[config.mk]
export PLATFORM = asap7
export DESIGN_NAME = multicycle_control_32
export DESIGN_NICKNAME = d
export VERILOG_FILES = /design/src/rtl/multicycle_control_32.sv
export SDC_FILE = /design/constraint.sdc
export NUM_CORES = 1
export LEC_CHECK = 0
export BUFFER_PORTS_ARGS = -buffer_cell BUFx2_ASAP7_75t_R
export CORE_MARGIN = 2
export CORE_UTILIZATION = 38
export CORNER = BC
export CTS_CLUSTER_SIZE = 16
export DETAILED_ROUTE_END_ITERATION = 16
export GPL_TIMING_DRIVEN = 0
export PLACE_DENSITY = 0.67
export SLEW_MARGIN = 20
export SYNTH_ARGS = -nofsm -noshare
export SYNTH_HDL_FRONTEND = slang
export SYNTH_SLANG_ARGS = --single-unit
[constraint.sdc]
# times in ps, capacitances in fF
create_clock -name clk -period 150 [get_ports clk]
set_input_delay 15 -clock clk [delete_from_list [all_inputs] [get_ports clk]]
set_output_delay 15 -clock clk [all_outputs]
set_load 10 [all_outputs]
[src/rtl/multicycle_control_32.sv]
// rtl/multicycle_control_32.sv - multi-cycle MIPS sequencer FSM with memory ready handshake
module multicycle_control_32 #(
    parameter int STATE_W = 4,
    parameter int OP_W    = 6
) (
    input  logic               clk,
    input  logic               rst,
    input  logic [OP_W-1:0]    opcode,
    input  logic [OP_W-1:0]    funct,
    input  logic               mem_ready,
    output logic               pc_write,
    output logic               pc_write_cond,
    output logic               i_or_d,
    output logic               mem_read,
    output logic               mem_write,
    output logic               ir_write,
    output logic [1:0]         mem_toreg,
    output logic [1:0]         reg_dst,
    output logic               reg_write,
    output logic               alu_src_a,
    output logic [1:0]         alu_src_b,
    output logic [1:0]         alu_op,
    output logic [1:0]         pc_source,
    output logic               instr_done,
    output logic               err_illegal_opcode,
    output logic [STATE_W-1:0] state
);

    localparam logic [OP_W-1:0] OP_RTYPE = 6'b000000;
    localparam logic [OP_W-1:0] OP_LW    = 6'b100011;
    localparam logic [OP_W-1:0] OP_SW    = 6'b101011;
    localparam logic [OP_W-1:0] OP_BEQ   = 6'b000100;
    localparam logic [OP_W-1:0] OP_ADDI  = 6'b001000;
    localparam logic [OP_W-1:0] OP_J     = 6'b000010;
    localparam logic [OP_W-1:0] OP_JAL   = 6'b000011;
    localparam logic [OP_W-1:0] FN_JR    = 6'b001000;

    typedef enum logic [STATE_W-1:0] {
        S_FETCH     = 4'd0,
        S_DECODE    = 4'd1,
        S_MEM_ADDR  = 4'd2,
        S_MEM_RD    = 4'd3,
        S_MEM_WB    = 4'd4,
        S_MEM_WR    = 4'd5,
        S_R_EXEC    = 4'd6,
        S_R_WB      = 4'd7,
        S_BEQ       = 4'd8,
        S_JUMP      = 4'd9,
        S_ADDI_EXEC = 4'd10,
        S_ADDI_WB   = 4'd11,
        S_JAL       = 4'd12,
        S_JR        = 4'd13,
        S_ERROR     = 4'd14,
        S_UNUSED    = 4'd15
    } state_t;

    state_t state_q, state_d;

    // State register; reset always lands in FETCH
    always_ff @(posedge clk) begin
        if (rst) begin
            state_q <= S_FETCH;
        end else begin
            state_q <= state_d;
        end
    end

    // Next state and per-state strobes; reset forces everything quiet
    always_comb begin
        state_d            = S_FETCH;
        pc_write           = 1'b0;
        pc_write_cond      = 1'b0;
        i_or_d             = 1'b0;
        mem_read           = 1'b0;
        mem_write          = 1'b0;
        ir_write           = 1'b0;
        mem_toreg          = 2'b00;
        reg_dst            = 2'b00;
        reg_write          = 1'b0;
        alu_src_a          = 1'b0;
        alu_src_b          = 2'b00;
        alu_op             = 2'b00;
        pc_source          = 2'b00;
        instr_done         = 1'b0;
        err_illegal_opcode = 1'b0;
        if (!rst) begin
            unique case (state_q)
                S_FETCH: begin
                    mem_read  = 1'b1;
                    alu_src_b = 2'b01;
                    ir_write  = mem_ready;
                    pc_write  = mem_ready;
                    state_d   = mem_ready ? S_DECODE : S_FETCH;
                end
                S_DECODE: begin
                    alu_src_b = 2'b11;
                    case (opcode)
                        OP_LW, OP_SW: state_d = S_MEM_ADDR;
                        OP_RTYPE:     state_d = (funct == FN_JR) ? S_JR : S_R_EXEC;
                        OP_BEQ:       state_d = S_BEQ;
                        OP_ADDI:      state_d = S_ADDI_EXEC;
                        OP_J:         state_d = S_JUMP;
                        OP_JAL:       state_d = S_JAL;
                        default:      state_d = S_ERROR;
                    endcase
                end
                S_MEM_ADDR: begin
                    alu_src_a = 1'b1;
                    alu_src_b = 2'b10;
                    state_d   = (opcode == OP_LW) ? S_MEM_RD : S_MEM_WR;
                end
                S_MEM_RD: begin
                    mem_read = 1'b1;
                    i_or_d   = 1'b1;
                    state_d  = mem_ready ? S_MEM_WB : S_MEM_RD;
                end
                S_MEM_WB: begin
                    reg_write  = 1'b1;
                    mem_toreg  = 2'b01;
                    instr_done = 1'b1;
                end
                S_MEM_WR: begin
                    mem_write  = 1'b1;
                    i_or_d     = 1'b1;
                    instr_done = mem_ready;
                    state_d    = mem_ready ? S_FETCH : S_MEM_WR;
                end
                S_R_EXEC: begin
                    alu_src_a = 1'b1;
                    alu_op    = 2'b10;
                    state_d   = S_R_WB;
                end
                S_R_WB: begin
                    reg_write  = 1'b1;
                    reg_dst    = 2'b01;
                    instr_done = 1'b1;
                end
                S_BEQ: begin
                    alu_src_a     = 1'b1;
                    alu_op        = 2'b01;
                    pc_write_cond = 1'b1;
                    pc_source     = 2'b01;
                    instr_done    = 1'b1;
                end
                S_JUMP: begin
                    pc_write   = 1'b1;
                    pc_source  = 2'b10;
                    instr_done = 1'b1;
                end
                S_ADDI_EXEC: begin
                    alu_src_a = 1'b1;
                    alu_src_b = 2'b10;
                    state_d   = S_ADDI_WB;
                end
                S_ADDI_WB: begin
                    reg_write  = 1'b1;
                    instr_done = 1'b1;
                end
                S_JAL: begin
                    pc_write   = 1'b1;
                    pc_source  = 2'b10;
                    reg_write  = 1'b1;
                    reg_dst    = 2'b10;
                    mem_toreg  = 2'b10;
                    instr_done = 1'b1;
                end
                S_JR: begin
                    pc_write   = 1'b1;
                    pc_source  = 2'b11;
                    instr_done = 1'b1;
                end
                S_ERROR: begin
                    // Parked until reset so the flag stays up
                    err_illegal_opcode = 1'b1;
                    state_d            = S_ERROR;
                end
                default: state_d = S_FETCH;
            endcase
        end
    end

    assign state = rst ? '0 : state_q;

endmodule
=== Yosys cells after proc, flatten, opt, wreduce, memory -nomap -nowiden ===
Index checks and enable logic that the tools add are counted.

* Flip-flop bits (word level): 4
* Word-level logic and storage cells: 71
* Output and inout bits: 24

* Reductions and logical operators: 11
* Eq/ne operators: 21
* Mux-type cells: 38

{| class="wikitable"
|+ Operators by type and width
! operator !! number
|-
| one-hot mux 4 bit (8 select lines) || 1
|-
| equality test 4 bit, second input constant || 7
|-
| one-hot mux 4 bit (6 select lines) || 1
|-
| 2-to-1 mux 1 bit || 19
|-
| equality test 4 x 3 -> 1 bit, second input constant || 4
|-
| equality test 6 x 2 -> 1 bit, second input constant || 2
|-
| equality test 6 x 4 -> 1 bit, second input constant || 2
|-
| equality test 6 bit, second input constant || 2
|-
| one-hot mux 2 bit (2 select lines) || 3
|-
| one-hot mux 2 bit (3 select lines) || 2
|-
| 2-to-1 mux 2 bit || 5
|-
| OR reduction 2 bit || 5
|-
| 2-to-1 mux 3 bit || 3
|-
| equality test 4 x 2 -> 1 bit, second input constant || 2
|-
| 2-to-1 mux 4 bit || 2
|-
| OR reduction 4 bit || 2
|-
| OR reduction 7 bit || 1
|-
| equality test 6 x 3 -> 1 bit, second input constant || 1
|-
| zero test 6 bit || 1
|-
| equality test 4 x 1 -> 1 bit, second input constant || 1
|-
| zero test 4 bit || 1
|-
| one-hot mux 1 bit (2 select lines) || 2
|-
| OR reduction 3 bit || 1
|}

=== Depth between registers and ports, before layout ===
Gate-level depths: netlist (run 1).

* Depth in word-level cells: 4
* Gate-level depth with buffers: 6
* Depth with buffers taken out: 5

=== Worst setup path before layout (run 1) ===
No wires, ideal clock.

* Kind: flip-flop to output port
* Start point: register state_q[3]
* End point: output port pc_write
* Path slack: -54.8 ps
* Arrival: 189.8 ps
* Cell stages (with the launch flop): 4
* Buffers on the path: 0
* Path through: DFFHQNx1 -> NOR2x1 -> AND3x1 -> OR2x2

* Word-level cells in the longest chain between the ends: 4
* Elaborated cells between the ends (all ways): 7

{| class="wikitable"
|+ Ends and longest elaborated chain
! item !! RTL line !! RTL
|-
| start, declared || 57 || <nowiki>state_t state_q, state_d;</nowiki>
|-
| start signal, assigned || 64 || <nowiki>state_q <= state_d;</nowiki>
|-
| equality test 4 bit || 87 || <nowiki>unique case (state_q)</nowiki>
|-
| OR reduction 3 bit (no line) || n/a ||
|-
| one-hot mux 1 bit (2 select lines) * || 87 ||
|-
| 2-to-1 mux 1 bit * || 86 || <nowiki>if (!rst) begin</nowiki>
|-
| end, declared || 11 || <nowiki>output logic pc_write,</nowiki>
|}

Every way passes the cells marked *; elsewhere a longest branch is shown, timed or not.

=== Worst setup path in the final report (run 1) ===
* Start point: register state_q[3]
* End point: output port reg_write

* Word-level cells in the longest chain between the ends: 4
* Elaborated cells between the ends (all ways): 7

{| class="wikitable"
|+ Ends and longest elaborated chain
! item !! RTL line !! RTL
|-
| equality test 4 bit or equality test 4 x 3 -> 1 bit (tied branches) || 87 ||
|-
| OR reduction 4 bit (no line) * || n/a ||
|-
| 2-to-1 mux 1 bit * || 87 ||
|-
| 2-to-1 mux 1 bit * || 86 ||
|-
| end, declared || 19 || <nowiki>output logic reg_write,</nowiki>
|}

Marks and branches as above.

==> run_results.csv, run 1 <==
group,metric,value,unit
synth,synth_nets,132,
floorplan,die_area,92.0,um^2
global_route,grt_overflow,0,
worst_hold_path,min_path_type,"input port to register",
routing,wl,395,um
place,placed_area,16.8,um^2
timing,clock.fmax,5400,MHz
timing,drv_slew,0,
floorplan,ios,39,
floorplan,start_util,40.0,%
timing,fin_worst_skew,1.37,ps
finish,layout-drive-gt1-share,68.9,%
floorplan,coreArea,29.7,um^2
routing,dr_total_vias,1337,
routing,remaining_drc_errors,0,
critical_path,cp-start-kind,"register",
global_route,grt_max_degree,10,
status,violations,"setup timing",
place,hpwl,269,um
critical_path,crit_chain,"BUFx6f, XOR2x2, AO22x2, AND2x4, BUFx12f",
timing,fin_crit_sh,123,%
synth,synth.distinct_cells,31,
synth,async_reset_ff_share,0,%
cts,holdBufCountCts,0,
cts,htree_levels,1,
finish,reg.largest.list,"state_q (4)",
critical_path,slowest_stage,"DFFHQNx2",
finish,register_area,1.20,um^2
finish,nFillCells,139,
routing,wl_per_cell,1.82,um
floorplan,die_w,9.59,um
pwr,p_leak,20.0,nW
critical_path,worst-path-buf-inv,2,
finish,final_nets,194,
critical_path,cp-end-kind,"output port",
finish,post-route-util,74.4,%
routing,antenna_left,0,
critical_path,arrival,170,ps
finish,largest_register,"state_q",
synth,synth_area,11.9,um^2
routing,dr_wl_m3,202,um
routing,route.m4.wl,47,um
routing,dr.pass1.iters,2,
timing,relSlewSlack,89.0,%
timing,rsz0062_at_grt,"yes",
finish,largest_reg_flops,4,
cts,root_buffer,"BUFx2",
finish,multi_input_area,10.5,um^2
cts,cts_buffers,3,
critical_path,crit_type,"register to output port",
pwr,peakVddDrop,26.8,mV
status,status,"complete, but fails checks",
critical_path,slowest_delay,53,ps
timing,hold_viol,0,
routing,vias_per_cell,6.16,
pwr,powerDensity,52600,nW/um^2
timing,period_minus_slack,185,ps
floorplan,num_rows,20,
cts,clk_pin_slew,8,ps
cts,tritoncts,"done",
cts,cts_buffer_depth,2,
timing,setup_violations,26,
place,portBuffers,34,
run,maxCapViolations,0,
finish,post-route-cell-area,22.1,um^2
routing,drt-m2-wl,129,um
timing,whs,23.3,ps
critical_path,worstPathRequired,135,ps
floorplan,die_h,9.59,um
cts,cts_num_sinks,4,
timing,setup_ws,-35.2,ps
global_route,grt_pass1_vias,1266,
synth,yosysSeqAreaShare,9.82,%
finish,antennaDiodeCount,0,
global_route,grt_use_total,5.10,%
routing,drtIter0Drc,37,
synth,avgSynthCellArea,0.102,um^2
critical_path,crit_fanout,5,
timing,worstMarginPinSlew,35.3,ps
critical_path,crit_family,"flip-flops",
cts,clk_latency,25,ps
place,pre_cts_ws,-22.2,ps
synth,synth_top_area_cell,"DFFHQNx1",
synth,yosys-top-cells-area,"DFFHQNx1, AND3x1, AO21x1",
global_route,grt_pass1_wl,613,um
synth,ys_warn_count,1,
finish,syn_to_final_growth,86.3,%
synth,synthCells,117,
synth,synth_seq_cells,4,
synth,synth_top_flop_cell,"DFFHQNx1",
synth,synth_top_area_share,9.82,%
place,place.gp.congestion,0.499,
-- worst min-delay path, stage by stage --
cell and delay [ps]:
BUFx6f 10, OR3x1 11, OA21x2 16, AOI21x1 6
-- metrics by stage --
step	total power, mW	setup TNS, ps	cells
6_report	1.16	-594	217
5_1_grt	1.20	-709	217
4_1_cts	1.10	-534	212
3_5_place_dp	0.805	-173	191
3_3_place_gp	0.804	-189	191
2_1_floorplan	0.707	-29.3	117
-- Yosys cell counts, types with 4 or more instances --
| cell | number |
|---|---|
| DFFHQNx1 | 4 |
| BUFx2 | 5 |
| INVx1 | 11 |
| NAND2x1 | 7 |
| AND2x2 | 7 |
| NOR2x1 | 11 |
| AO21x1 | 11 |
| OA21x2 | 7 |
| OR3x1 | 9 |
| AND3x1 | 12 |
-- what timing repair did --
item / in CTS / in global routing
endpoints found under the setup margin: 24 / 28
pin swaps: 17 / 11
gates resized for setup: 81 / 8
setup buffers: 18 / 6
-- metal layers --
metal	global-route usage, %	part of all wire [%]
M7	0	0
M6	0	0
M5	1.19	3.8
M4	3.47	12
M3	10.6	51
M2	9.51	33
-- power breakdown --
group	leakage (nW)	switching (mW)	internal (mW)	total, mW
registers	0.740	0.0244	0.0719	0.0962
logic	19.1	0.498	0.528	1.03
clock network	0.130	0.0160	0.0263	0.0424
total	20.0	0.538	0.627	1.16
-- cell type report --
type,count,area share [%]
plain buffers,11,6.98
clock buffers,3,0.988
inverters,12,2.90
multi-input cells,90,47.2
flip-flops and latches,4,5.40
well taps,40,5.27
repair buffers,57,31.2
-- path summary, 6_finish.rpt --
kind              startpoint    endpoint  slack, ps  depth (start not counted)
setup / recovery  state_q[3]   reg_write        -35                          5
hold / removal     opcode[0]  state_q[0]         23                          4
setup reg to reg  state_q[1]  state_q[0]        -23                          8
hold reg to reg   state_q[1]  state_q[3]         64                          2
-- cells in the final DEF (no fill, tap or decap), types with 3 or more instances in the layout --
master   Yosys  layout
BUFx3        1      20
OR3x1        9       9
NOR2x2       0       4
INVx2        0       3
BUFx2        5      15
BUFx12f      0       6
AND2x2       7       4
NAND2x1      7       5
AND3x1      12       3
AND2x4       0       3
AND3x4       0       7
INVx1       11       8
NAND2x2      1       3
OA21x2       7       7
AO21x1      11      11
AND3x2       1       3
BUFx6f       3      24
NOR2x1      11       7
BUFx4f       1       5
AOI21x1      3       3
-- logic make-up after synthesis --
| logic type | share of synthesized area, % |
|---|---|
| xor gates and xnor gates | 5.40 |
| DFF | 9.82 |
| and+or+nand+nor | 45.9 |
| AOI/OAI and AO/OA | 24.2 |
| buffers and inverters | 14.7 |
(Power assumes the default switching activity.)
==> run 2: changes to the inputs <==
Settings changed: GPL_TIMING_DRIVEN 0 to unset, PLACE_DENSITY 0.67 to 0.66, SLEW_MARGIN 20 to 15.
==> run_results.csv, run 2 (synthesized netlist as in run 1, its figures left out) <==
group,metric,value,unit
pwr,p_seq_share,7.9,%
timing,setup_ws,-33.7,ps
routing,route.m4.wl,46,um
critical_path,cp-start-kind,"register",
timing,worstMarginPinSlew,36.8,ps
floorplan,die_area,92.0,um^2
cts,cts_buffers,3,
cts,cts_buffer_depth,2,
cts,tritoncts,"done",
floorplan,num_rows,20,
floorplan,die_w,9.59,um
pwr,peakVddDrop,27.9,mV
finish,nFillCells,126,
pwr,clkPwrFrac,4.4,%
critical_path,crit_type,"register to output port",
finish,antennaDiodeCount,0,
pwr,p_int,690,uW
global_route,grt_max_degree,9,
place,placed_area,17.7,um^2
critical_path,r2r_cells,7,
global_route,grt_pass1_vias,1311,
timing,clock.fmax,5440,MHz
finish,layout_common_cells,"BUFx6f, BUFx3, BUFx2, AO21x1, BUFx12f",
global_route,grt_overflow,0,
worst_hold_path,min_path_type,"input port to register",
routing,drtIter0Drc,57,
timing,rsz0062_at_grt,"yes",
place,place.gp.congestion,0.502,
finish,register_area,1.21,um^2
pwr,powerDensity,52900,nW/um^2
cts,clk_latency,26,ps
critical_path,rr_startpoint,"state_q[1]",
pwr,p_switching,565,uW
critical_path,r2r-end,"state_q[0]",
routing,drt-m2-wl,148,um
routing,wl_per_cell,2.06,um
routing,dr.pass1.iters,2,
pwr,p_leak,22.1,nW
cts,holdBufCountCts,0,
place,portBuffers,38,
status,status,"complete, but fails checks",
floorplan,die_h,9.59,um
routing,remaining_drc_errors,0,
timing,fin_worst_skew,1.25,ps
critical_path,worstPathRequired,135,ps
timing,period_minus_slack,184,ps
place,pre_cts_ws,-15.0,ps
critical_path,crit_fanout,6,
run,maxCapViolations,0,
global_route,grt_pass1_wl,649,um
finish,post-route-cell-area,23.7,um^2
critical_path,crit_start,"state_q[1]",
finish,multi_input_area,10.5,um^2
floorplan,coreArea,29.7,um^2
floorplan,ios,39,
finish,layout-drive-gt1-share,70.6,%
cts,cts_num_sinks,4,
finish,final_nets,203,
critical_path,cp-end-kind,"output port",
critical_path,arrival,169,ps
floorplan,start_util,40.0,%
timing,setup_violations,26,
routing,wl,468,um
timing,fin_crit_sh,122,%
pwr,combinationalPowerShare,87.7,%
routing,vias_per_cell,6.27,
pwr,total_power,1.25,mW
timing,whs,28.2,ps
routing,dr_total_vias,1423,
pwr,p_sw_share,45.0,%
status,violations,"setup timing",
finish,final_common_cell,"BUFx6f",
timing,hold_viol,0,
place,hpwl,289,um
routing,highest_layer,"M5",
place,dp.cells,205,
timing,drv_slew,0,
worst_hold_path,hold_end,"state_q[0]",
worst_hold_path,min_from,"mem_ready",
finish,reg.largest.list,"state_q (4)",
timing,tns,-652,ps
cts,htree_levels,1,
finish,post-route-util,79.8,%
cts,root_buffer,"BUFx2",
cts,clk_pin_slew,9,ps
worst_hold_path,holdPathStages,4,
routing,dr_wl_m3,250,um
finish,syn_to_final_growth,99.6,%
finish,largest_reg_flops,4,
timing,relSlewSlack,88.5,%
finish,largest_register,"state_q",
finish,fin_cells,227,
global_route,grt_use_total,5.56,%
routing,antenna_left,0,
critical_path,r2r_setup_slack,-28,ps
run 2: changes by cell type in the layout (fill, tap and decap cells not counted), sizes merged:
cell  delta
BUF     +10
run 2: power groups by stage:
stage | Combinational, mW | Clock, mW | Sequential (mW)
2_1_floorplan | 0.611 | 0 | 0.0959
3_3_place_gp | 0.765 | 0 | 0.0997
3_5_place_dp | 0.768 | 0 | 0.100
4_1_cts | 1.04 | 0.0552 | 0.0975
5_1_grt | 1.12 | 0.0565 | 0.101
6_report | 1.10 | 0.0551 | 0.0992
run 2: how the worst max path moves through the flow:
stage	slack (ps)	to	cells after the start
after floorplan	-8	pc_write	3
after global placement	-14	pc_write	5
after detailed placement	-15	pc_write	5
after CTS	-32	reg_write	5
after global routing	-37	i_or_d	4
final	-34	i_or_d	4
run 2: worst max-delay path: stages, from the launching register on:
cell,delay [ps]
DFFHQNx2,52
BUFx4f,22
XOR2x2,25
AND3x4,19
BUFx3,20
run 2: metal layers:
metal,GRT usage [%],vias to the layer above
M1,-,541
M2,9.95,749
M3,12.0,103
M4,3.02,30
M5,2.10,0
M6,0,0
M7,0,-
run 2: area by class of cell:
cell class,count,share of cell area (%)
clock buffers,4,1.23
inverters,12,2.70
multi-input cells,90,44.3
flip-flops and latches,4,5.10
well taps,40,4.92
repair buffers,77,41.8
run 2: timing repair:
action / CTS / global route
pin swaps: 15 / 9
gates resized for setup: 93 / 15
setup buffers: 14 / 3
endpoints found under the setup margin: 27 / 27
cloned: 1 / 0
==> run 3: changes to the inputs <==
Settings changed: CELL_PAD_IN_SITES_DETAIL_PLACEMENT set to 1, CELL_PAD_IN_SITES_GLOBAL_PLACEMENT set to 2, CORE_UTILIZATION 38 to 25, PLACE_DENSITY 0.66 to 0.76.
==> run_results.csv, run 3 (synthesized netlist as in run 1, its figures left out) <==
group,metric,value,unit
status,status,"complete, but fails checks",
status,violations,"setup timing",
pwr,peakVddDrop,6.74,mV
critical_path,slowest_delay,52,ps
cts,tritoncts,"done",
timing,period_minus_slack,185,ps
cts,clk_pin_slew,10,ps
floorplan,start_util,27.0,%
pwr,powerDensity,52400,nW/um^2
finish,post-route-cell-area,24.6,um^2
worst_hold_path,min_path_type,"input port to register",
routing,wl_per_cell,1.99,um
cts,clk_latency,27,ps
finish,final_nets,206,
global_route,grt_pass1_vias,1438,
global_route,grt_max_degree,9,
cts,htree_levels,1,
finish,reg.largest.list,"state_q (4)",
finish,largest_reg_flops,4,
run,maxCapViolations,0,
routing,remaining_drc_errors,0,
place,hpwl,333,um
floorplan,die_area,119,um^2
global_route,grt_pass1_wl,721,um
global_route,grt_overflow,0,
timing,tns,-650,ps
routing,vias_per_cell,5.78,
finish,final_common_cell,"BUFx6f",
floorplan,ios,39,
finish,antennaDiodeCount,0,
pwr,total_power,1.29,mW
finish,syn_to_final_growth,107,%
timing,relSlewSlack,90.0,%
critical_path,worst-path-buf-inv,2,
timing,setup_ws,-35.0,ps
place,place.gp.congestion,0.539,
global_route,grt_use_total,4.59,%
floorplan,num_rows,24,
cts,cts_buffers,3,
finish,fin_cells,238,
place,portBuffers,38,
critical_path,slowest_stage,"DFFHQNx2",
cts,cts_num_sinks,4,
timing,worstMarginPinSlew,31.9,ps
critical_path,worstPathRequired,135,ps
critical_path,crit_type,"register to output port",
critical_path,cp-start-kind,"register",
critical_path,arrival,170,ps
critical_path,cp-end-kind,"output port",
timing,fin_worst_skew,2.66,ps
timing,drv_slew,0,
routing,wl,473,um
pwr,p_leak,23.4,nW
cts,root_buffer,"BUFx2",
place,placed_area,18.3,um^2
finish,layout_common_cells,"BUFx6f, BUFx3, BUFx2, AO21x1, BUFx12f",
floorplan,coreArea,44.1,um^2
routing,dr.pass1.iters,2,
floorplan,die_w,10.9,um
cts,holdBufCountCts,0,
place,dp.cells,214,
critical_path,crit_fanout,6,
critical_path,crit_chain,"BUFx6f, XOR2x2, AO22x2, AND2x4, BUFx12f",
floorplan,die_h,10.9,um
timing,clock.fmax,5400,MHz
timing,fin_crit_sh,123,%
cts,cts_buffer_depth,2,
critical_path,crit_family,"flip-flops",
routing,antenna_left,0,
routing,drtIter0Drc,20,
finish,largest_register,"state_q",
timing,hold_viol,0,
finish,layout-drive-gt1-share,72.6,%
timing,setup_violations,27,
timing,rsz0062_at_grt,"yes",
routing,dr_total_vias,1376,
## run 3: cell types whose count changed in the layout (fill, tap and decap cells not counted), sizes merged
| cell | delta |
|---|---|
| BUF | +3 |
## run 3: metrics by stage
stage                     util, %  hold WS (ps)  setup slack (ps)
after floorplan                 -          33.8             -8.48
after global placement       41.5          53.9             -14.0
after detailed placement     41.5          53.8             -15.7
after CTS                    52.8          27.2             -34.0
after global routing         55.7          29.3             -38.7
final                        55.7          27.8             -35.0
## run 3: power by group
group	switching (mW)	internal [mW]	total [mW]
logic	0.531	0.610	1.14
registers	0.0205	0.0717	0.0922
clock network	0.0196	0.0348	0.0544
## run 3: routing by layer
layer	wire, um	GRT usage [%]
M3	254	10.2
M5	23	1.98
M2	164	8.58
M6	0	0
M4	29	1.26
M7	0	0
## run 3: path summary, 6_finish.rpt
kind               from          to  slack, ps  depth (start not counted)
max          state_q[3]   reg_write        -35                          5
min           opcode[4]  state_q[2]         28                          4
max reg2reg  state_q[1]  state_q[0]        -29                          7
min reg2reg  state_q[1]  state_q[0]         81                          3
## run 3: area by class of cell
type,count,area (um^2)
fillers,314,19.5
repair buffers,80,10.6
multi-input cells,90,10.5
well taps,48,1.40
flip-flops and latches,4,1.20
inverters,12,0.642
clock buffers,4,0.292
## run 3: tightest hold or removal path: cells and delay by family
family	cells	cell delay (ps)
buffers and inverters	1	15
AO/OA/AOI/OAI	2	25
AND/OR/NAND/NOR	1	6
## run 3: repair_timing
item                                    in CTS  in global routing
setup buffers                               16                  6
endpoints found under the setup margin      27                 28
pin swaps                                   15                 12
resized for setup                           94                 21
